[src/rtl/spi_flash_stream_reader_pkg.sv]
// Shared definitions for the SPI flash stream reader: FSM state encoding,
// default READ opcode and command-phase geometry.
package spi_flash_stream_reader_pkg;

  typedef enum logic [1:0] {
    ST_IDLE = 2'd0,
    ST_CMD  = 2'd1,
    ST_DATA = 2'd2,
    ST_HOLD = 2'd3
  } state_e;

  // READ opcode of the frame-data flash
  localparam logic [7:0] READ_CMD_DEFAULT = 8'h03;

  // Opcode plus 24-bit address
  localparam int CMD_BITS = 32;

  // Receive-bit count that marks a complete byte sitting in the shifter
  localparam logic [3:0] BYTE_FULL = 4'd8;

endpackage

[src/rtl/spi_flash_stream_reader_if.sv]
// Request/status and byte-stream signals between the flash reader and its
// controller/consumer. The reader owns the master modport.
interface spi_flash_stream_reader_if #(
  parameter int ADDR_W = 24,
  parameter int LEN_W  = 16
);

  logic              start;
  logic [ADDR_W-1:0] start_addr;
  logic [LEN_W-1:0]  start_len;
  logic              busy;
  logic              done;
  logic [7:0]        data_out;
  logic              data_valid;
  logic              data_ready;

  modport master (
    input  start,
    input  start_addr,
    input  start_len,
    output busy,
    output done,
    output data_out,
    output data_valid,
    input  data_ready
  );

  modport slave (
    output start,
    output start_addr,
    output start_len,
    input  busy,
    input  done,
    input  data_out,
    input  data_valid,
    output data_ready
  );

endinterface

[src/rtl/spi_flash_stream_reader_holding_reg.sv]
// One-entry valid/ready output register. can_load is high when the entry is
// empty or is being consumed this cycle, so a new byte can replace the old
// one without a bubble.
module spi_byte_holding_reg (
  input  logic       clk_in,
  input  logic       rst,
  input  logic       load,
  input  logic [7:0] load_data,
  input  logic       ready,
  output logic [7:0] data,
  output logic       full,
  output logic       can_load
);

  logic [7:0] data_q, data_d;
  logic       valid_q, valid_d;

  // Consume on valid&ready, then let a same-cycle load take priority
  always_comb begin
    data_d  = data_q;
    valid_d = valid_q;
    if (valid_q && ready) begin
      valid_d = 1'b0;
    end
    if (load) begin
      data_d  = load_data;
      valid_d = 1'b1;
    end
  end

  // Holding register state
  always_ff @(posedge clk_in) begin
    if (rst) begin
      data_q  <= 8'h00;
      valid_q <= 1'b0;
    end else begin
      data_q  <= data_d;
      valid_q <= valid_d;
    end
  end

  assign data     = data_q;
  assign full     = valid_q;
  assign can_load = !valid_q || ready;

endmodule

[src/rtl/spi_flash_stream_reader.sv]
// SPI mode-0 master streaming a byte range out of the frame-data flash with
// the READ command. SCLK edges are paced by external divider strobes; a full
// byte in the shifter with the output register occupied holds SCLK low.
// ADDR_W must be 24 so that {opcode, address} fills the 32-bit command word.
module spi_flash_stream_reader
  import spi_flash_stream_reader_pkg::*;
#(
  parameter int         ADDR_W   = 24,
  parameter int         LEN_W    = 16,
  parameter logic [7:0] READ_CMD = READ_CMD_DEFAULT
) (
  input  logic                             clk_in,
  input  logic                             rst,
  input  logic                             tick_rise,
  input  logic                             tick_fall,
  spi_flash_stream_reader_if.master        bus,
  output logic                             spi_cs_n,
  output logic                             spi_sclk,
  output logic                             spi_mosi,
  input  logic                             spi_miso
);

  localparam logic [5:0] LAST_CMD_BIT = 6'(CMD_BITS - 1);

  state_e              state_q, state_d;
  logic                cs_n_q, cs_n_d;
  logic                sclk_q, sclk_d;
  logic                mosi_q, mosi_d;
  logic                busy_q, busy_d;
  logic                done_q, done_d;
  logic [CMD_BITS-1:0] cmd_sr_q, cmd_sr_d;
  logic [5:0]          bit_cnt_q, bit_cnt_d;
  logic [7:0]          rx_sr_q, rx_sr_d;
  logic [3:0]          rx_cnt_q, rx_cnt_d;
  logic [LEN_W-1:0]    remaining_q, remaining_d;

  logic                bit_edge;
  logic                rise_ok;
  logic                byte_done;
  logic [7:0]          byte_now;
  logic                hold_load;
  logic                hold_can_load;
  logic                hold_full;
  logic [7:0]          hold_data;

  // A bit edge is the falling half of an SCLK pulse; tick_fall beats tick_rise
  assign bit_edge = tick_fall && sclk_q;
  assign rise_ok  = tick_rise && !tick_fall && !sclk_q;

  // Next-state, SPI pin and byte-hand-off logic
  always_comb begin
    state_d     = state_q;
    cs_n_d      = cs_n_q;
    sclk_d      = sclk_q;
    mosi_d      = mosi_q;
    busy_d      = busy_q;
    done_d      = 1'b0;
    cmd_sr_d    = cmd_sr_q;
    bit_cnt_d   = bit_cnt_q;
    rx_sr_d     = rx_sr_q;
    rx_cnt_d    = rx_cnt_q;
    remaining_d = remaining_q;
    hold_load   = 1'b0;
    byte_done   = 1'b0;
    byte_now    = rx_sr_q;

    case (state_q)
      ST_IDLE: begin
        if (bus.start) begin
          if (bus.start_len != '0) begin
            cmd_sr_d    = {READ_CMD, bus.start_addr};
            remaining_d = bus.start_len;
            cs_n_d      = 1'b0;
            mosi_d      = READ_CMD[7];
            busy_d      = 1'b1;
            bit_cnt_d   = 6'd0;
            rx_cnt_d    = 4'd0;
            state_d     = ST_CMD;
          end else begin
            done_d = 1'b1;
          end
        end
      end

      ST_CMD: begin
        if (bit_edge) begin
          sclk_d    = 1'b0;
          cmd_sr_d  = cmd_sr_q << 1;
          bit_cnt_d = bit_cnt_q + 6'd1;
          if (bit_cnt_q == LAST_CMD_BIT) begin
            mosi_d  = 1'b0;
            state_d = ST_DATA;
          end else begin
            mosi_d = cmd_sr_q[CMD_BITS-2];
          end
        end else if (rise_ok) begin
          sclk_d = 1'b1;
        end
      end

      ST_DATA: begin
        if (bit_edge) begin
          sclk_d    = 1'b0;
          byte_now  = {rx_sr_q[6:0], spi_miso};
          rx_sr_d   = byte_now;
          rx_cnt_d  = rx_cnt_q + 4'd1;
          byte_done = (rx_cnt_q == BYTE_FULL - 4'd1);
        end else begin
          byte_done = (rx_cnt_q == BYTE_FULL);
          if (rise_ok && !byte_done) begin
            sclk_d = 1'b1;
          end
        end
        if (byte_done && hold_can_load) begin
          hold_load   = 1'b1;
          rx_cnt_d    = 4'd0;
          remaining_d = remaining_q - LEN_W'(1);
          if (remaining_q == LEN_W'(1)) begin
            state_d = ST_HOLD;
          end
        end
      end

      ST_HOLD: begin
        sclk_d = 1'b0;
        if (tick_rise && !tick_fall) begin
          cs_n_d  = 1'b1;
          done_d  = 1'b1;
          busy_d  = 1'b0;
          state_d = ST_IDLE;
        end
      end

      default: begin
        state_d = ST_IDLE;
      end
    endcase
  end

  // State and SPI pin registers
  always_ff @(posedge clk_in) begin
    if (rst) begin
      state_q     <= ST_IDLE;
      cs_n_q      <= 1'b1;
      sclk_q      <= 1'b0;
      mosi_q      <= 1'b0;
      busy_q      <= 1'b0;
      done_q      <= 1'b0;
      cmd_sr_q    <= '0;
      bit_cnt_q   <= 6'd0;
      rx_sr_q     <= 8'h00;
      rx_cnt_q    <= 4'd0;
      remaining_q <= '0;
    end else begin
      state_q     <= state_d;
      cs_n_q      <= cs_n_d;
      sclk_q      <= sclk_d;
      mosi_q      <= mosi_d;
      busy_q      <= busy_d;
      done_q      <= done_d;
      cmd_sr_q    <= cmd_sr_d;
      bit_cnt_q   <= bit_cnt_d;
      rx_sr_q     <= rx_sr_d;
      rx_cnt_q    <= rx_cnt_d;
      remaining_q <= remaining_d;
    end
  end

  spi_byte_holding_reg u_hold (
    .clk_in    (clk_in),
    .rst       (rst),
    .load      (hold_load),
    .load_data (byte_now),
    .ready     (bus.data_ready),
    .data      (hold_data),
    .full      (hold_full),
    .can_load  (hold_can_load)
  );

  assign bus.busy       = busy_q;
  assign bus.done       = done_q;
  assign bus.data_out   = hold_data;
  assign bus.data_valid = hold_full;
  assign spi_cs_n       = cs_n_q;
  assign spi_sclk       = sclk_q;
  assign spi_mosi       = mosi_q;

endmodule

[src/flat_wrapper.sv]
// flat-port wrapper written by rule: the top's interface ports become plain ports
module spi_flash_stream_reader_flat import spi_flash_stream_reader_pkg::*;
#(
  parameter int         ADDR_W   = 24,
  parameter int         LEN_W    = 16,
  parameter logic [7:0] READ_CMD = READ_CMD_DEFAULT
)
  (clk_in, rst, tick_rise, tick_fall, spi_cs_n, spi_sclk, spi_mosi, spi_miso, bus_start, bus_start_addr, bus_start_len, bus_busy, bus_done, bus_data_out, bus_data_valid, bus_data_ready);
  spi_flash_stream_reader_if #(.ADDR_W(ADDR_W), .LEN_W(LEN_W)) bus_i ();
  input  logic clk_in;
  input  logic rst;
  input  logic tick_rise;
  input  logic tick_fall;
  output logic spi_cs_n;
  output logic spi_sclk;
  output logic spi_mosi;
  input  logic spi_miso;
  input wire logic [$bits(bus_i.start)-1:0] bus_start;
  input wire logic [$bits(bus_i.start_addr)-1:0] bus_start_addr;
  input wire logic [$bits(bus_i.start_len)-1:0] bus_start_len;
  output wire logic [$bits(bus_i.busy)-1:0] bus_busy;
  output wire logic [$bits(bus_i.done)-1:0] bus_done;
  output wire logic [$bits(bus_i.data_out)-1:0] bus_data_out;
  output wire logic [$bits(bus_i.data_valid)-1:0] bus_data_valid;
  input wire logic [$bits(bus_i.data_ready)-1:0] bus_data_ready;
  assign bus_i.start = bus_start;
  assign bus_i.start_addr = bus_start_addr;
  assign bus_i.start_len = bus_start_len;
  assign bus_busy = bus_i.busy;
  assign bus_done = bus_i.done;
  assign bus_data_out = bus_i.data_out;
  assign bus_data_valid = bus_i.data_valid;
  assign bus_i.data_ready = bus_data_ready;
  spi_flash_stream_reader #(.ADDR_W(ADDR_W), .LEN_W(LEN_W), .READ_CMD(READ_CMD)) u_core (.clk_in(clk_in), .rst(rst), .tick_rise(tick_rise), .tick_fall(tick_fall), .bus(bus_i), .spi_cs_n(spi_cs_n), .spi_sclk(spi_sclk), .spi_mosi(spi_mosi), .spi_miso(spi_miso));
endmodule
[config.mk]
export PLATFORM = asap7
export DESIGN_NAME = spi_flash_stream_reader_flat
export DESIGN_NICKNAME = d
export VERILOG_FILES = /design/src/rtl/spi_flash_stream_reader_pkg.sv /design/src/rtl/spi_flash_stream_reader_if.sv /design/src/rtl/spi_flash_stream_reader_holding_reg.sv /design/src/rtl/spi_flash_stream_reader.sv /design/src/flat_wrapper.sv
export SDC_FILE = /design/constraint.sdc
export NUM_CORES = 1
export LEC_CHECK = 0
export BUFFER_PORTS_ARGS = -buffer_cell BUFx2_ASAP7_75t_R
export CORE_MARGIN = 2
export CORE_UTILIZATION = 50
export CORNER = BC
export CTS_CLUSTER_DIAMETER = 8
export DETAILED_ROUTE_END_ITERATION = 6
export GPL_TIMING_DRIVEN = 0
export PLACE_DENSITY = 0.72
export SYNTH_ARGS = -nofsm -noshare
export SYNTH_HDL_FRONTEND = slang
export SYNTH_SLANG_ARGS = --single-unit
[constraint.sdc]
# times in ps, capacitances in fF
create_clock -name clk_in -period 288 [get_ports clk_in]
set_clock_uncertainty 10 [all_clocks]
set_input_delay 72 -clock clk_in [delete_from_list [all_inputs] [get_ports clk_in]]
set_output_delay 72 -clock clk_in [all_outputs]
set_load 5 [all_outputs]
[asap7_excerpts/config.mk]
# Some lines of asap7/config.mk
# The design's config.mk overrides what is set with ?=.
export DONT_USE_CELLS          = *x1p*_ASAP7* *xp*_ASAP7*
export DONT_USE_CELLS          += SDF* ICG*
export PLACE_DENSITY ?= 0.60
export MIN_ROUTING_LAYER       ?= M2
export MIN_CLK_ROUTING_LAYER   ?= M4
export MAX_ROUTING_LAYER       ?= M7
[asap7_excerpts/tech.lef]
# Some lines of asap7/lef/asap7_tech_1x_201209.lef
LAYER M2
  TYPE ROUTING ;
  DIRECTION HORIZONTAL ;
  WIDTH 0.018 ;
  PITCH 0.045 0.036 ;
END M2
LAYER M3
  TYPE ROUTING ;
  DIRECTION VERTICAL ;
  PITCH 0.036 ;
  WIDTH 0.018 ;
END M3
LAYER M4
  TYPE ROUTING ;
  DIRECTION HORIZONTAL ;
  PITCH 0.048 ;
  WIDTH 0.024 ;
END M4
LAYER M5
  TYPE ROUTING ;
  DIRECTION VERTICAL ;
  PITCH 0.048 ;
  WIDTH 0.024 ;
END M5
LAYER M6
  TYPE ROUTING ;
  DIRECTION HORIZONTAL ;
  PITCH 0.064 ;
  WIDTH 0.032 ;
END M6
LAYER M7
  TYPE ROUTING ;
  DIRECTION VERTICAL ;
  PITCH 0.064 ;
  WIDTH 0.032 ;
  TYPE ROUTING ;
  DIRECTION VERTICAL ;
END M7
# Some lines of asap7/lef/asap7sc7p5t_28_R_1x_220121a.lef
SITE asap7sc7p5t
  CLASS CORE ;
  SIZE 0.054 BY 0.270 ;
END asap7sc7p5t
[asap7_excerpts/setRC.tcl]
# Some lines of asap7/setRC.tcl
# kohm/um and fF/um, for estimates until the routed wires are extracted.
set_layer_rc -layer M2 -resistance 4.62311E-02 -capacitance 1.84542E-01
set_layer_rc -layer M3 -resistance 3.63251E-02 -capacitance 1.53955E-01
set_layer_rc -layer M4 -resistance 2.03083E-02 -capacitance 1.89434E-01
set_layer_rc -layer M5 -resistance 1.93005E-02 -capacitance 1.71593E-01
set_layer_rc -layer M6 -resistance 1.18619E-02 -capacitance 1.76146E-01
set_layer_rc -layer M7 -resistance 1.25311E-02 -capacitance 1.47030E-01
set_wire_rc -signal -resistance 3.23151E-02 -capacitance 1.73323E-01
set_wire_rc -clock -resistance 5.13971E-02 -capacitance 1.44549E-01
[asap7_excerpts/cells.lib]
/* Parts of the Liberty data used for synthesis and timing (excerpt, values as in the source).
   Cells: for some kinds of gate, the type with the most total area after synthesis of the first
   run. Some cells of the worst setup path after layout of the first run are included. Some of that
   path's arcs have their delay table, with only the index points near the path's slews and loads.
   Of an arc's conditions, only those that set its delay on the path are kept. Further tables are
   examples, with their first few index points only. Units and nominal conditions, the same in each
   file, are given once. Everything else is left out. */
/* asap7/lib/NLDM/asap7sc7p5t_AO_RVT_FF_nldm_211120.lib.gz */
library (asap7sc7p5t_AO_RVT_FF_nldm_211120) {
  delay_model : table_lookup;
  capacitive_load_unit (1,ff);
  leakage_power_unit : "1pW";
  time_unit : "1ps";
  voltage_unit : "1V";
  input_threshold_pct_fall : 50;
  input_threshold_pct_rise : 50;
  nom_temperature : 0;
  nom_voltage : 0.77;
  output_threshold_pct_fall : 50;
  output_threshold_pct_rise : 50;
  slew_lower_threshold_pct_fall : 10;
  slew_lower_threshold_pct_rise : 10;
  slew_upper_threshold_pct_fall : 90;
  slew_upper_threshold_pct_rise : 90;
  operating_conditions (PVT_0P77V_0C) {
    process : 1;
    temperature : 0;
    voltage : 0.77;
  }
  lu_table_template (delay_template_7x7_x1) {
    variable_1 : input_net_transition;
    variable_2 : total_output_net_capacitance;
  }
  cell (AOI211x1_ASAP7_75t_R) {
    area : 0.17496;
    leakage_power () {
      value : 49.4074;
    }
    pin (Y) {
      direction : output;
      function : "(!A1 * !B * !C) + (!A2 * !B * !C)";
      max_capacitance : 46.08;
      timing () {
        related_pin : "B";
        timing_sense : negative_unate;
        timing_type : combinational;
        when : "(!A1 * A2 * !C)";
        cell_rise (delay_template_7x7_x1) {
          index_1 ("5, 10, 20, 40");
          index_2 ("0.72, 1.44");
          values ( \
            "9.34377, 12.1395", \
            "10.4852, 13.2972", \
            "12.3582, 15.5187", \
            "15.0348, 18.7888" \
          );
        }
      }
    }
    pin (A1) {
      direction : input;
      capacitance : 0.91577;
    }
    pin (A2) {
      direction : input;
      capacitance : 0.997;
    }
    pin (B) {
      direction : input;
      capacitance : 0.975073;
    }
    pin (C) {
      direction : input;
      capacitance : 1.05968;
    }
  }
}
/* asap7/lib/NLDM/asap7sc7p5t_INVBUF_RVT_FF_nldm_220122.lib.gz */
library (asap7sc7p5t_INVBUF_RVT_FF_nldm_211120) {
  lu_table_template (delay_template_7x7_x1) {
    variable_1 : input_net_transition;
    variable_2 : total_output_net_capacitance;
  }
  cell (BUFx6f_ASAP7_75t_R) {
    area : 0.1458;
    pin (Y) {
      direction : output;
      function : "A";
      max_capacitance : 184.32;
      timing () {
        related_pin : "A";
        timing_sense : positive_unate;
        timing_type : combinational;
        cell_fall (delay_template_7x7_x1) {
          index_1 ("10, 20, 40");
          index_2 ("2.88, 5.76, 11.52");
          values ( \
            "13.3651, 14.9841, 17.745", \
            "16.4406, 18.0847, 20.795", \
            "20.8547, 22.59, 25.426" \
          );
        }
      }
    }
    pin (A) {
      direction : input;
      capacitance : 1.33316;
    }
  }
}
/* asap7/lib/NLDM/asap7sc7p5t_OA_RVT_FF_nldm_211120.lib.gz */
library (asap7sc7p5t_OA_RVT_FF_nldm_211120) {
  lu_table_template (delay_template_7x7_x1) {
    variable_1 : input_net_transition;
    variable_2 : total_output_net_capacitance;
  }
  cell (OA211x2_ASAP7_75t_R) {
    area : 0.11664;
    leakage_power () {
      value : 109.87;
    }
    pin (Y) {
      direction : output;
      function : "(A1 * B * C) + (A2 * B * C)";
      max_capacitance : 92.16;
      timing () {
        related_pin : "B";
        timing_sense : positive_unate;
        timing_type : combinational;
        when : "(A1 * A2 * C)";
        cell_fall (delay_template_7x7_x1) {
          index_1 ("5, 10, 20");
          index_2 ("1.44, 2.88");
          values ( \
            "25.5709, 28.4498", \
            "27.1545, 30.0301", \
            "30.2822, 33.1619" \
          );
        }
      }
    }
    pin (A1) {
      direction : input;
      capacitance : 0.541166;
    }
    pin (A2) {
      direction : input;
      capacitance : 0.570419;
    }
    pin (B) {
      direction : input;
      capacitance : 0.437017;
    }
    pin (C) {
      direction : input;
      capacitance : 0.447261;
    }
  }
}
/* asap7/lib/NLDM/asap7sc7p5t_SIMPLE_RVT_FF_nldm_211120.lib.gz */
library (asap7sc7p5t_SIMPLE_RVT_FF_nldm_250407) {
  lu_table_template (delay_template_7x7) {
    variable_1 : input_net_transition;
    variable_2 : total_output_net_capacitance;
  }
  cell (AND2x2_ASAP7_75t_R) {
    area : 0.08748;
    cell_leakage_power : 91.3895;
    leakage_power () {
      value : 91.3895;
    }
    pin (Y) {
      direction : output;
      function : "(A * B)";
      max_capacitance : 92.16;
    }
    pin (A) {
      direction : input;
      capacitance : 0.565527;
    }
    pin (B) {
      direction : input;
      capacitance : 0.577011;
    }
  }
  cell (NAND2x1_ASAP7_75t_R) {
    area : 0.08748;
    cell_leakage_power : 73.0228;
    leakage_power () {
      value : 73.0228;
    }
    pin (Y) {
      direction : output;
      function : "(!A) + (!B)";
      max_capacitance : 46.08;
    }
    pin (A) {
      direction : input;
      capacitance : 1.07898;
    }
    pin (B) {
      direction : input;
      capacitance : 1.08055;
    }
  }
  cell (NOR3x2_ASAP7_75t_R) {
    area : 0.2916;
    pin (Y) {
      direction : output;
      function : "(!A * !B * !C)";
      max_capacitance : 92.16;
      timing () {
        related_pin : "B";
        timing_sense : negative_unate;
        timing_type : combinational;
        cell_fall (delay_template_7x7) {
          index_1 ("10, 20, 40");
          index_2 ("5.76, 11.52");
          values ( \
            "15.4233, 22.3373", \
            "18.503, 25.4829", \
            "23.7574, 31.7357" \
          );
        }
      }
    }
    pin (A) {
      direction : input;
      capacitance : 2.90047;
    }
    pin (B) {
      direction : input;
      capacitance : 2.83544;
    }
    pin (C) {
      direction : input;
      capacitance : 2.63188;
    }
  }
  cell (OR4x1_ASAP7_75t_R) {
    area : 0.10206;
    pin (Y) {
      direction : output;
      function : "(A) + (B) + (C) + (D)";
      max_capacitance : 46.08;
      timing () {
        related_pin : "C";
        timing_sense : positive_unate;
        timing_type : combinational;
        cell_fall (delay_template_7x7) {
          index_1 ("5, 10");
          index_2 ("1.44, 2.88, 5.76");
          values ( \
            "27.8934, 32.5978, 40.5182", \
            "28.7735, 33.4832, 41.4054" \
          );
        }
      }
    }
    pin (A) {
      direction : input;
      capacitance : 0.65693;
    }
    pin (B) {
      direction : input;
      capacitance : 0.613645;
    }
    pin (C) {
      direction : input;
      capacitance : 0.612334;
    }
    pin (D) {
      direction : input;
      capacitance : 0.630443;
    }
  }
}
/* asap7/lib/NLDM/asap7sc7p5t_SEQ_RVT_FF_nldm_220123.lib */
library (asap7sc7p5t_SEQ_RVT_FF_nldm_220123) {
  power_lut_template (passive_power_template_7x1) {
    variable_1 : input_transition_time;
  }
  cell (DFFHQNx1_ASAP7_75t_R) {
    area : 0.2916;
    leakage_power () {
      value : 150.698;
    }
    pin (QN) {
      direction : output;
      function : "IQN";
      max_capacitance : 46.08;
    }
    pin (CLK) {
      direction : input;
      capacitance : 0.52201;
      internal_power () {
        when : "(!D * !QN)";
        fall_power (passive_power_template_7x1) {
          index_1 ("5, 10");
          values ( \
            "0.729938, 0.724046" \
          );
        }
      }
    }
    pin (D) {
      direction : input;
      capacitance : 0.62135;
    }
    ff (IQN,IQNN) {
      clocked_on : "CLK";
      next_state : "!D";
    }
  }
}
Cells and area after synthesis of the first run, for the excerpt's cell types
{"cell_type": "DFFHQNx1", "count": 81, "total_area_um2": 23.620}
{"cell_type": "OA211x2", "count": 41, "total_area_um2": 4.782}
{"cell_type": "AOI211x1", "count": 24, "total_area_um2": 4.199}
{"cell_type": "NAND2x1", "count": 46, "total_area_um2": 4.024}
{"cell_type": "AND2x2", "count": 23, "total_area_um2": 2.012}
{"cell_type": "BUFx6f", "count": 5, "total_area_um2": 0.729}
{"cell_type": "OR4x1", "count": 6, "total_area_um2": 0.612}
{"cell_type": "NOR3x2", "count": 1, "total_area_um2": 0.292}
{"cell_type": "types not in the excerpt (26)", "count": 223, "total_area_um2": 21.272}
{"cell_type": "all cells", "count": 450, "total_area_um2": 61.542}

Worst setup path after layout of the first run, arc by arc
Extracted parasitics: loads include the wires, and delays are computed at the effective capacitance, not at the whole load.
{"block": "layout_launch", "kind": "input port to flip-flop", "input_arrival_ps": 72.0}
{"cell_type": "BUFx2", "arc": "A->Y", "edge_in_out": "fall->fall", "input_wire_delay_ps": 0.1, "input_slew_ps": 0.3, "fanout": 2, "load_cap_fF": 1.46, "cell_delay_ps": 11.8, "t_out_ps": 83.9}
{"cell_type": "OR4x1", "arc": "C->Y", "edge_in_out": "fall->fall", "input_wire_delay_ps": 0.2, "input_slew_ps": 7.1, "fanout": 1, "load_cap_fF": 1.66, "cell_delay_ps": 28.9, "t_out_ps": 112.9}
{"cell_type": "OR5x1", "arc": "E->Y", "edge_in_out": "fall->fall", "input_wire_delay_ps": 0.4, "input_slew_ps": 15.1, "fanout": 2, "load_cap_fF": 3.61, "cell_delay_ps": 43.2, "t_out_ps": 156.4}
{"cell_type": "NOR2x2", "arc": "B->Y", "edge_in_out": "fall->rise", "input_wire_delay_ps": 0.8, "input_slew_ps": 27.6, "fanout": 8, "load_cap_fF": 9.87, "cell_delay_ps": 23.4, "t_out_ps": 180.6}
{"cell_type": "NOR3x2", "arc": "B->Y", "edge_in_out": "rise->fall", "input_wire_delay_ps": 1.5, "input_slew_ps": 37.7, "fanout": 10, "load_cap_fF": 9.52, "cell_delay_ps": 27.7, "t_out_ps": 209.8}
{"cell_type": "BUFx6f", "arc": "A->Y", "edge_in_out": "fall->fall", "input_wire_delay_ps": 1.5, "input_slew_ps": 38.7, "fanout": 10, "load_cap_fF": 5.99, "cell_delay_ps": 22.1, "t_out_ps": 233.3}
{"cell_type": "OA211x2", "arc": "B->Y", "edge_in_out": "fall->fall", "input_wire_delay_ps": 1.1, "input_slew_ps": 10.5, "fanout": 1, "load_cap_fF": 1.18, "cell_delay_ps": 26.8, "t_out_ps": 261.2}
{"cell_type": "AOI211x1", "arc": "B->Y", "edge_in_out": "fall->rise", "input_wire_delay_ps": 0.1, "input_slew_ps": 10.4, "fanout": 1, "load_cap_fF": 0.87, "cell_delay_ps": 11.1, "t_out_ps": 272.5}
{"block": "layout_capture", "t_arrival_ps": 272.6, "required_ps": 314.1, "path_slack_ps": 41.5}

==> impl_metrics.yaml, run 1 <==
grt:
  first_global_vias: 4100
  maximum_number_of_pins_on_one_net_before_global_route_repair: 15
  grt_usage: 0.0679
  gr-total-overflow: 0
  grt_pass1_wl_um: 2030
min_path:
  worst_min_path_class: "register to register"
  hold_end: "u_core.cmd_sr_q[4]$_SDFFE_PP0P_"
  worstHoldPathCells: 1
  worst_hold_startpoint: "u_core.cmd_sr_q[4]$_SDFFE_PP0P_"
power_and_ir_drop:
  internal_power_mw: 1.11
  pd_cells_mw_per_mm2: 25500
  power.sequential.fraction: 0.377
  netSwitchingFraction: 0.379
  power.clock.fraction: 0.167
  share_comb_of_total_power: 0.456
  vdd_ir_drop_max_mv: 9.27
  leakage_power_of_the_design_nw: 41.1
  p_total_mw: 1.78
  p_switching_uw: 676
yosys:
  synthMostInstantiatedCell: "DFFHQNx1"
  synth_top_flop_cell: "DFFHQNx1"
  synth.largest_area_cell: "DFFHQNx1"
  postSynthNetCount: 497
  synth-seq-area-share: 0.384
  postSynthAreaPerCell_sq_um: 0.137
  synth-warning-count: 1
  area_share_of_the_leading_cell_type_in_the_synthesized_netlist: 0.384
  yosys-top-cells-area: "DFFHQNx1 38%, OA211x2 7.8%, AOI211x1 6.8%"
  syn-cell-area_sq_um: 61.5
  synthCells: 450
  yosys_register_bits: 81
  yosys-top-cells-count: "81 x DFFHQNx1, 46 x NAND2x1, 41 x OA211x2"
  post_synth_num_cell_types: 34
  synthArstFlopShare: 0
clocking:
  post_cts_hold_buffer_count: 0
  postCtsResizedCells: 0
  clk_transition_reported_paths_ps: 18
  cts_tree: "done"
  numClockSinks: 81
  clock_latency_ps: 49
  cts-buffers-inserted: 9
  htree_num_levels: 3
  clock_path_buffers: 2
  post_cts_setup_buffer_count: 0
  clock-root-buffer: "BUFx4"
critical_path:
  critPathArrivalTime_ps: 273
  critical_path_fanouts_max: 10
  start_kind: "input pin"
  regToRegSetupSlack_ps: 45
  cp_data_required_time_ps: 314
  worst_r2r_path_depth: 8
  ff_to_ff_end: "u_core.cmd_sr_q[18]$_SDFFE_PP0P_"
  timing.setup.critical_path_class: "input pin to register"
  worstSetupEndpointType: "register"
  r2r-start: "u_core.state_q[0]$_SDFFE_PP0P_"
die:
  die_height_um: 15.1
  boundaryPins: 61
  initial_core_util: 0.517
  dieWidth_um: 15.1
  design.die.area_sq_um: 228
  std_cell_rows: 40
  design.core.area_sq_um: 119
sta:
  final_hold_slack_ps: 29.6
  setup_viol: 0
  unrepaired_setup_endpoints_after_global_routing: "false"
  finalHoldViolCount: 0
  fin_crit_sh: 0.856
  period_needed_ps: 246
  worst_slew_margin_relative_to_its_limit: 0.833
  tightest_slew_ps: 53.5
  totalNegativeSetupSlack_ps: 0
  clock.fmax_ghz: 4.06
  timing_max_transition_violations_final: 0
drt:
  wirelength_routed_um: 1270
  drtPass1Iterations: 4
  route.vias.total: 4517
  postRouteAntennaNets: 0
  vias_per_cell: 7.47
  average_routed_wire_per_standard_cell_um: 2.09
  first_iter_violations: 134
  drc_errors: 0
place:
  post-dp-hpwl_um: 962
  port_buffers: 59
  placed_cells_incl_taps: 589
  routabilityCongestion: 0.587
final_layout:
  design.final.nets: 567
  diodes: 0
  final-instance-count-excl-fill: 605
  drive_gt1_frac: 0.381
  layout-area-overhead-vs-synth_pct: 13.8
run_status:
  run_status: "complete, no violations"
flow_run:
  max_cap_viol_count: 0
[through the flow]
step | setup WS [ps] | area [sq um] | util
floorplan | 22.7 | 61.5 | -
global placement | -4.80 | 68.2 | 0.573
detailed placement | -5.39 | 68.2 | 0.573
CTS | 45.6 | 70.0 | 0.589
global route | 38.1 | 70.0 | 0.589
finish | 41.5 | 70.0 | 0.589
[cell usage in the layout, fill, tap and decap left out, drive strengths merged, types with 12 or more instances in the layout]
| cell type | n |
|---|---|
| NAND2 | 47 |
| NOR2 | 23 |
| DFFHQN | 81 |
| AO21 | 29 |
| INV | 39 |
| BUF | 103 |
| OA211 | 41 |
| OAI21 | 15 |
| OR3 | 13 |
| AND2 | 23 |
| AND3 | 14 |
| AOI211 | 24 |
| OA21 | 12 |
[metal layers]
| layer | wire (um) | global-route usage |
|---|---|---|
| M2 | 531 | 0.164 |
| M5 | 47 | 0.0201 |
| M4 | 114 | 0.0303 |
| M6 | 0 | 0 |
| M3 | 572 | 0.120 |
| M7 | 0 | 0 |
[worst max-delay path: stages]
cell and delay (ps):
BUFx2 12, OR4x1 29, OR5x1 43, NOR2x2 23
NOR3x2 28, BUFx6f 22, OA211x2 27, AOI211x1 11
[flip-flops by register name (all words and copies together) (netlist names)]
name / flops
u_core.cmd_sr_q: 31
u_core.remaining_q: 16
u_core.rx_sr_q: 8
u_core.u_hold.data: 8
u_core.bit_cnt_q: 6
u_core.rx_cnt_q: 4
u_core.state_q: 2
u_core.bus.busy: 1
u_core.bus.done: 1
u_core.spi_cs_n: 1
u_core.spi_mosi: 1
u_core.spi_sclk: 1
u_core.u_hold.full: 1
[power by group through the flow]
| stage | Sequential [mW] | Combinational, mW | Clock [mW] |
|---|---|---|---|
| 2_1_floorplan | 0.679 | 0.720 | 0 |
| 3_3_place_gp | 0.687 | 0.803 | 0 |
| 3_5_place_dp | 0.688 | 0.810 | 0 |
| 4_1_cts | 0.672 | 0.812 | 0.301 |
| 5_1_grt | 0.677 | 0.846 | 0.315 |
| 6_report | 0.672 | 0.813 | 0.298 |
[worst max path at each step]
| stage | slack [ps] | cells after the start | startpoint | endpoint |
|---|---|---|---|---|
| after global routing | 38 | 8 | u_core.state_q[0]$_SDFFE_PP0P_ | u_core.cmd_sr_q[14]$_SDFFE_PP0P_ |
| after CTS | 46 | 8 | bus_start_len[7] | u_core.cmd_sr_q[18]$_SDFFE_PP0P_ |
| after detailed placement | -5 | 9 | bus_start_len[7] | u_core.remaining_q[15]$_SDFFE_PP0P_ |
| after floorplan | 23 | 8 | bus_start_len[7] | u_core.remaining_q[15]$_SDFFE_PP0P_ |
| final | 42 | 8 | bus_start_len[8] | u_core.cmd_sr_q[18]$_SDFFE_PP0P_ |
| after global placement | -5 | 9 | bus_start_len[7] | u_core.remaining_q[15]$_SDFFE_PP0P_ |
[cell type report]
class                   count  area (sq um)
plain buffers              32          3.31
clock buffers              12          1.46
clock inverters             4         0.408
fillers                   656          48.9
inverters                  35          1.69
multi-input cells         302          32.9
flip-flops and latches     81          23.6
well taps                  80          2.33
repair buffers             59          4.30
[cells by family (layout without fill, tap and decap cells)]
group | Yosys count | in the layout | share of synthesized area
and+or+nand+nor | 145 | 145 | 0.219
buffers and inverters | 67 | 142 | 0.0813
AOI/OAI and AO/OA | 157 | 157 | 0.316
DFF | 81 | 81 | 0.384
(Power assumes the default switching activity.)
==> inputs of run 2 (changes only) <==
--- a/config.mk
+++ b/config.mk
@@ -6,7 +6,7 @@
 export NUM_CORES = 1
 export LEC_CHECK = 0
 export BUFFER_PORTS_ARGS = -buffer_cell BUFx2_ASAP7_75t_R
-export CORE_MARGIN = 2
+export CORE_MARGIN = 1
 export CORE_UTILIZATION = 50
 export CORNER = BC
 export CTS_CLUSTER_DIAMETER = 8
==> run 2 against run 1 <==
Utilization decreased by 0.12 points. First-iteration DRC count fell by 15%. Largest cell class unchanged. Worst setup slack lost 1.3 ps. Critical path depth unchanged. Global-route usage is 2.0 points higher. Highest routed layer unchanged. Register-to-register slack about the same. Clock-buffer cell count shrank 1. Final area decreased by 0.21%. Wire length is 4.9% lower.
==> impl_metrics.yaml, run 2 (synthesized netlist as in run 1, its figures left out) <==
run_status:
  run_status: "complete, no violations"
place:
  dpl_worst_slack_ps: -5.98
  post-dp-hpwl_um: 894
  post_dp_cell_area_sq_um: 68.2
  routabilityCongestion: 0.560
  port_buffers: 59
critical_path:
  timing.setup.critical_path_class: "input pin to register"
  cp_cell_sequence: "BUFx2 > OR4x1 > OR5x1 > NOR2x2 > NOR3x2 > BUFx6f > OA211x2 > AOI211x1"
  critical_path.startpoint: "bus_start_len[7]"
  cp_data_required_time_ps: 313
  worst_path_largest_cell_delay_ps: 43
  cpMaxStageDelayCell: "OR5x1"
  critPathArrivalTime_ps: 272
  worst_r2r_path_depth: 8
  worstSetupEndpointType: "register"
  ff_to_ff_end: "u_core.cmd_sr_q[18]$_SDFFE_PP0P_"
  regToRegSetupSlack_ps: 45
  critical_path_fanouts_max: 10
  r2r-start: "u_core.state_q[0]$_SDFFE_PP0P_"
  crit_path_end: "u_core.cmd_sr_q[18]$_SDFFE_PP0P_"
  start_kind: "input pin"
sta:
  tightest_slew_ps: 50.7
  unrepaired_setup_endpoints_after_global_routing: "false"
  worst_slew_margin_relative_to_its_limit: 0.841
  clock.fmax_ghz: 4.04
  timing_max_transition_violations_final: 0
  fin_crit_sh: 0.860
  finalHoldViolCount: 0
  finalWorstSetupSlack_ps: 40.2
  period_needed_ps: 248
  setup_viol: 0
  final_hold_slack_ps: 29.7
clocking:
  post_cts_setup_buffer_count: 0
  cts-buffers-inserted: 9
  clk_transition_reported_paths_ps: 21
  post_cts_hold_buffer_count: 0
  clock-root-buffer: "BUFx4"
  cts_tree: "done"
  postCtsResizedCells: 0
  clock_latency_ps: 50
  numClockSinks: 81
  htree_num_levels: 3
  clock_path_buffers: 2
drt:
  drc_errors: 0
  detailroute.wirelength.m4_um: 104
  postRouteAntennaNets: 0
  wirelength_routed_um: 1200
  route.layer.m2.wl_um: 508
  vias_per_cell: 7.49
  route.vias.total: 4533
  drtPass1Iterations: 4
  m3RoutedLength_um: 540
  first_iter_violations: 114
  average_routed_wire_per_standard_cell_um: 1.99
power_and_ir_drop:
  power.sequential.fraction: 0.381
  power.clock.fraction: 0.159
  netSwitchingFraction: 0.383
  share_comb_of_total_power: 0.460
  p_switching_uw: 676
  leakage_power_of_the_design_nw: 40.9
  internal_power_mw: 1.09
  vdd_ir_drop_max_mv: 9.70
  pd_cells_mw_per_mm2: 25300
die:
  design.core.area_sq_um: 119
  die_height_um: 13.1
  boundaryPins: 61
  design.die.area_sq_um: 171
  initial_core_util: 0.517
  dieWidth_um: 13.1
  std_cell_rows: 40
final_layout:
  layout.cells.most_common: "DFFHQNx1"
  final_core_util: 0.588
  largest_register_ff_count: 31
  multi_input_area_sq_um: 32.9
  layout-area-overhead-vs-synth_pct: 13.6
  layout.cell_area.non_filler_sq_um: 69.9
  reg.largest.list: "u_core.cmd_sr_q (31), u_core.remaining_q (16)"
  most-common-layout-cells: "81 x DFFHQNx1, 80 x BUFx2, 46 x NAND2x1"
  design.final.nets: 567
  fill_cell_total_of_the_finished_layout: 636
  sequential_cell_area_sq_um: 23.6
  max_flop_register: "u_core.cmd_sr_q"
  diodes: 0
  drive_gt1_frac: 0.381
grt:
  gr-total-overflow: 0
  first_global_vias: 4175
  grt_pass1_wl_um: 1930
  grt_usage: 0.0883
  maximum_number_of_pins_on_one_net_before_global_route_repair: 15
min_path:
  worst_min_path_class: "register to register"
flow_run:
  max_cap_viol_count: 0
run 2: final cells by class:
cell class                 instances  share of cell area
buffer                            32              0.0474
clock buffer                      11              0.0181
clock inverter                     5             0.00647
inverter                          35              0.0242
multi-input combinational        302               0.471
sequential                        81               0.338
tap                               80              0.0334
timing repair buffer              59              0.0615
run 2: layer usage:
metal | global-route usage | vias up | part of all wire
M4 | 0.0232 | 55 | 0.086
M6 | 0 | 0 | 0
M1 | - | 1768 | -
M2 | 0.219 | 2412 | 0.42
M7 | 0 | - | 0
M3 | 0.158 | 298 | 0.45
M5 | 0.0355 | 0 | 0.040
run 2: power by group through the flow:
stage	Sequential [mW]	Combinational [mW]	Clock [mW]
4_1_cts	0.671	0.812	0.284
5_1_grt	0.678	0.847	0.297
6_report	0.672	0.813	0.281
3_3_place_gp	0.687	0.802	0
3_5_place_dp	0.689	0.808	0
2_1_floorplan	0.679	0.720	0
run 2: critical path, delay by kind of cell:
| family | cells | cell delay, ps |
|---|---|---|
| and+or+nand+nor | 4 | 123 |
| buffers and inverters | 2 | 34 |
| AOI/OAI and AO/OA | 2 | 38 |
run 2: worst min path at each step:
stage,startpoint,end,slack (ps),cells past startpoint
floorplan,u_core.cmd_sr_q[10]$_SDFFE_PP0P_,u_core.cmd_sr_q[10]$_SDFFE_PP0P_,28,1
finish,u_core.cmd_sr_q[4]$_SDFFE_PP0P_,u_core.cmd_sr_q[4]$_SDFFE_PP0P_,30,1
global placement,u_core.cmd_sr_q[18]$_SDFFE_PP0P_,u_core.cmd_sr_q[18]$_SDFFE_PP0P_,29,1
CTS,u_core.cmd_sr_q[8]$_SDFFE_PP0P_,u_core.cmd_sr_q[8]$_SDFFE_PP0P_,30,1
detailed placement,u_core.cmd_sr_q[8]$_SDFFE_PP0P_,u_core.cmd_sr_q[8]$_SDFFE_PP0P_,29,1
global route,u_core.cmd_sr_q[21]$_SDFFE_PP0P_,u_core.cmd_sr_q[21]$_SDFFE_PP0P_,31,1
run 2: per-stage QoR:
step                      TNS (ps)  std cells  power, mW
after floorplan                  0        450       1.40
after global placement       -33.5        589       1.49
after detailed placement     -67.0        589       1.50
after CTS                        0        605       1.77
after global routing             0        605       1.82
final                            0        605       1.77
==> inputs of run 3 (changes only) <==
--- a/config.mk
+++ b/config.mk
@@ -11,8 +11,7 @@
 export CORNER = BC
 export CTS_CLUSTER_DIAMETER = 8
 export DETAILED_ROUTE_END_ITERATION = 6
-export GPL_TIMING_DRIVEN = 0
-export PLACE_DENSITY = 0.72
+export PLACE_DENSITY = 0.84
 export SYNTH_ARGS = -nofsm -noshare
 export SYNTH_HDL_FRONTEND = slang
 export SYNTH_SLANG_ARGS = --single-unit
==> run 3 against run 2 <==
Cell count shrank 2.6%. Utilization shrank 0.74 points. Worst setup slack lost 8.8 ps. Via count shrank 5.1%. Final area shrank 1.3%. Register-to-register slack lost 13 ps. Clock power grew 33%. Maximum frequency shrank 3.4%. Clock-buffer cell count grew 1. Sequential cell count is the same. Critical path type is now register to register. Largest cell class unchanged. Largest power group unchanged.
==> impl_metrics.yaml, run 3 (synthesized netlist as in run 1, its figures left out) <==
grt:
  grt_usage: 0.0783
  gr-total-overflow: 0
  grt_pass1_wl_um: 1740
  first_global_vias: 3950
  maximum_number_of_pins_on_one_net_before_global_route_repair: 48
clocking:
  post_cts_setup_buffer_count: 0
  post_cts_hold_buffer_count: 0
  cts_tree: "done"
  clk_transition_reported_paths_ps: 21
  postCtsResizedCells: 0
  clock_path_buffers: 2
  cts-buffers-inserted: 9
  clock-root-buffer: "BUFx4"
  htree_num_levels: 3
  clock_latency_ps: 50
  numClockSinks: 81
die:
  initial_core_util: 0.517
  die_height_um: 13.1
  design.core.area_sq_um: 119
  design.die.area_sq_um: 171
  dieWidth_um: 13.1
  boundaryPins: 61
  std_cell_rows: 40
min_path:
  worst_min_path_class: "register to register"
  worstHoldPathCells: 1
  hold_end: "u_core.cmd_sr_q[10]$_SDFFE_PP0P_"
  worst_hold_startpoint: "u_core.cmd_sr_q[10]$_SDFFE_PP0P_"
drt:
  postRouteAntennaNets: 0
  vias_per_cell: 7.31
  drc_errors: 0
  average_routed_wire_per_standard_cell_um: 1.82
  drtPass1Iterations: 6
  wirelength_routed_um: 1070
  route.vias.total: 4303
  first_iter_violations: 148
critical_path:
  start_kind: "register"
  critPathArrivalTime_ps: 283
  ff_to_ff_end: "u_core.spi_mosi$_SDFFE_PP0P_"
  cp_data_required_time_ps: 314
  r2r-start: "u_core.state_q[0]$_SDFFE_PP0P_"
  timing.setup.critical_path_class: "register to register"
  worst_r2r_path_depth: 7
  critical_path_fanouts_max: 20
  worstSetupEndpointType: "register"
  regToRegSetupSlack_ps: 31
place:
  routabilityCongestion: 0.584
  placed_cells_incl_taps: 573
  port_buffers: 60
  post-dp-hpwl_um: 765
sta:
  totalNegativeSetupSlack_ps: 0
  clock.fmax_ghz: 3.90
  setup_viol: 0
  period_needed_ps: 257
  finalHoldViolCount: 0
  tightest_slew_ps: 119
  worst_slew_margin_relative_to_its_limit: 0.628
  timing_max_transition_violations_final: 0
  fin_crit_sh: 0.891
  unrepaired_setup_endpoints_after_global_routing: "false"
final_layout:
  layout-area-overhead-vs-synth_pct: 12.2
  fill_cell_total_of_the_finished_layout: 569
  design.final.nets: 551
  diodes: 0
  final-instance-count-excl-fill: 589
  max_flop_register: "u_core.cmd_sr_q"
  layout.cells.most_common: "DFFHQNx1"
  most-common-layout-cells: "81 x DFFHQNx1, 60 x BUFx2, 46 x NAND2x1"
  drive_gt1_frac: 0.361
  largest_register_ff_count: 31
  reg.largest.list: "u_core.cmd_sr_q (31), u_core.remaining_q (16)"
flow_run:
  max_cap_viol_count: 0
power_and_ir_drop:
  vdd_ir_drop_max_mv: 9.76
  pd_cells_mw_per_mm2: 25700
  leakage_power_of_the_design_nw: 40.0
run_status:
  run_status: "complete, no violations"
run 3: cell types whose count changed in the layout (fill, tap and decap cells not counted):
| cell | change |
|---|---|
| BUFx2 | -20 |
| BUFx4f | -1 |
| BUFx3 | +10 |
| INVx3 | -2 |
| CKINVDCx5p33 | +1 |
| BUFx6f | -3 |
| BUFx24 | +2 |
| BUFx12f | -3 |
run 3: area by class of cell:
type | instances | area (sq um) | area share
inverters | 35 | 1.69 | 0.0245
clock buffers | 12 | 2.03 | 0.0294
clock inverters | 4 | 0.627 | 0.00908
repair buffers | 75 | 5.80 | 0.0841
flip-flops and latches | 81 | 23.6 | 0.342
well taps | 80 | 2.33 | 0.0338
multi-input cells | 302 | 32.9 | 0.477
run 3: worst max path at each step:
stage                                    from                                  end  slack [ps]  cells past startpoint
2_1_floorplan                bus_start_len[7]  u_core.remaining_q[15]$_SDFFE_PP0P_          23                      8
3_3_place_gp                 bus_start_len[7]     u_core.cmd_sr_q[28]$_SDFFE_PP0P_          13                      8
3_5_place_dp                 bus_start_len[7]     u_core.cmd_sr_q[29]$_SDFFE_PP0P_           8                      8
4_1_cts        u_core.state_q[0]$_SDFFE_PP0P_         u_core.spi_mosi$_SDFFE_PP0P_          32                      7
5_1_grt        u_core.state_q[0]$_SDFFE_PP0P_         u_core.spi_mosi$_SDFFE_PP0P_          27                      7
6_report       u_core.state_q[0]$_SDFFE_PP0P_         u_core.spi_mosi$_SDFFE_PP0P_          31                      7
run 3: stage by stage:
step                      setup WS, ps  total power, mW  utilization  hold WS, ps  area, sq um
after floorplan                   22.7             1.40            -         28.2         61.5
after global placement            12.8             1.40        0.558         29.3         66.4
after detailed placement          8.16             1.42        0.558         29.3         66.4
after CTS                         32.2             1.78        0.580         29.8         69.0
after global routing              27.3             1.83        0.580         29.3         69.0
final                             31.5             1.78        0.580         29.4         69.0
run 3: power breakdown:
group	total [mW]	switching [mW]	internal, mW
clock	0.373	0.172	0.202
combinational	0.726	0.407	0.320
sequential	0.675	0.0812	0.594
run 3: critical path, stage by stage (launching register included):
cell and delay [ps]:
DFFHQNx1 59, NAND2x1 29, OR3x2 20, NOR2x2 13, OR3x2 42, BUFx6f 28, OR4x1 30, AOI21x1 9
run 3: layer usage:
| layer | vias up | wire (um) | global-route usage |
|---|---|---|---|
| M1 | 1736 | - | - |
| M2 | 2267 | 424 | 0.186 |
| M3 | 248 | 483 | 0.139 |
| M4 | 52 | 111 | 0.0261 |
| M5 | 0 | 51 | 0.0374 |
| M6 | 0 | 0 | 0 |
| M7 | - | 0 | 0 |
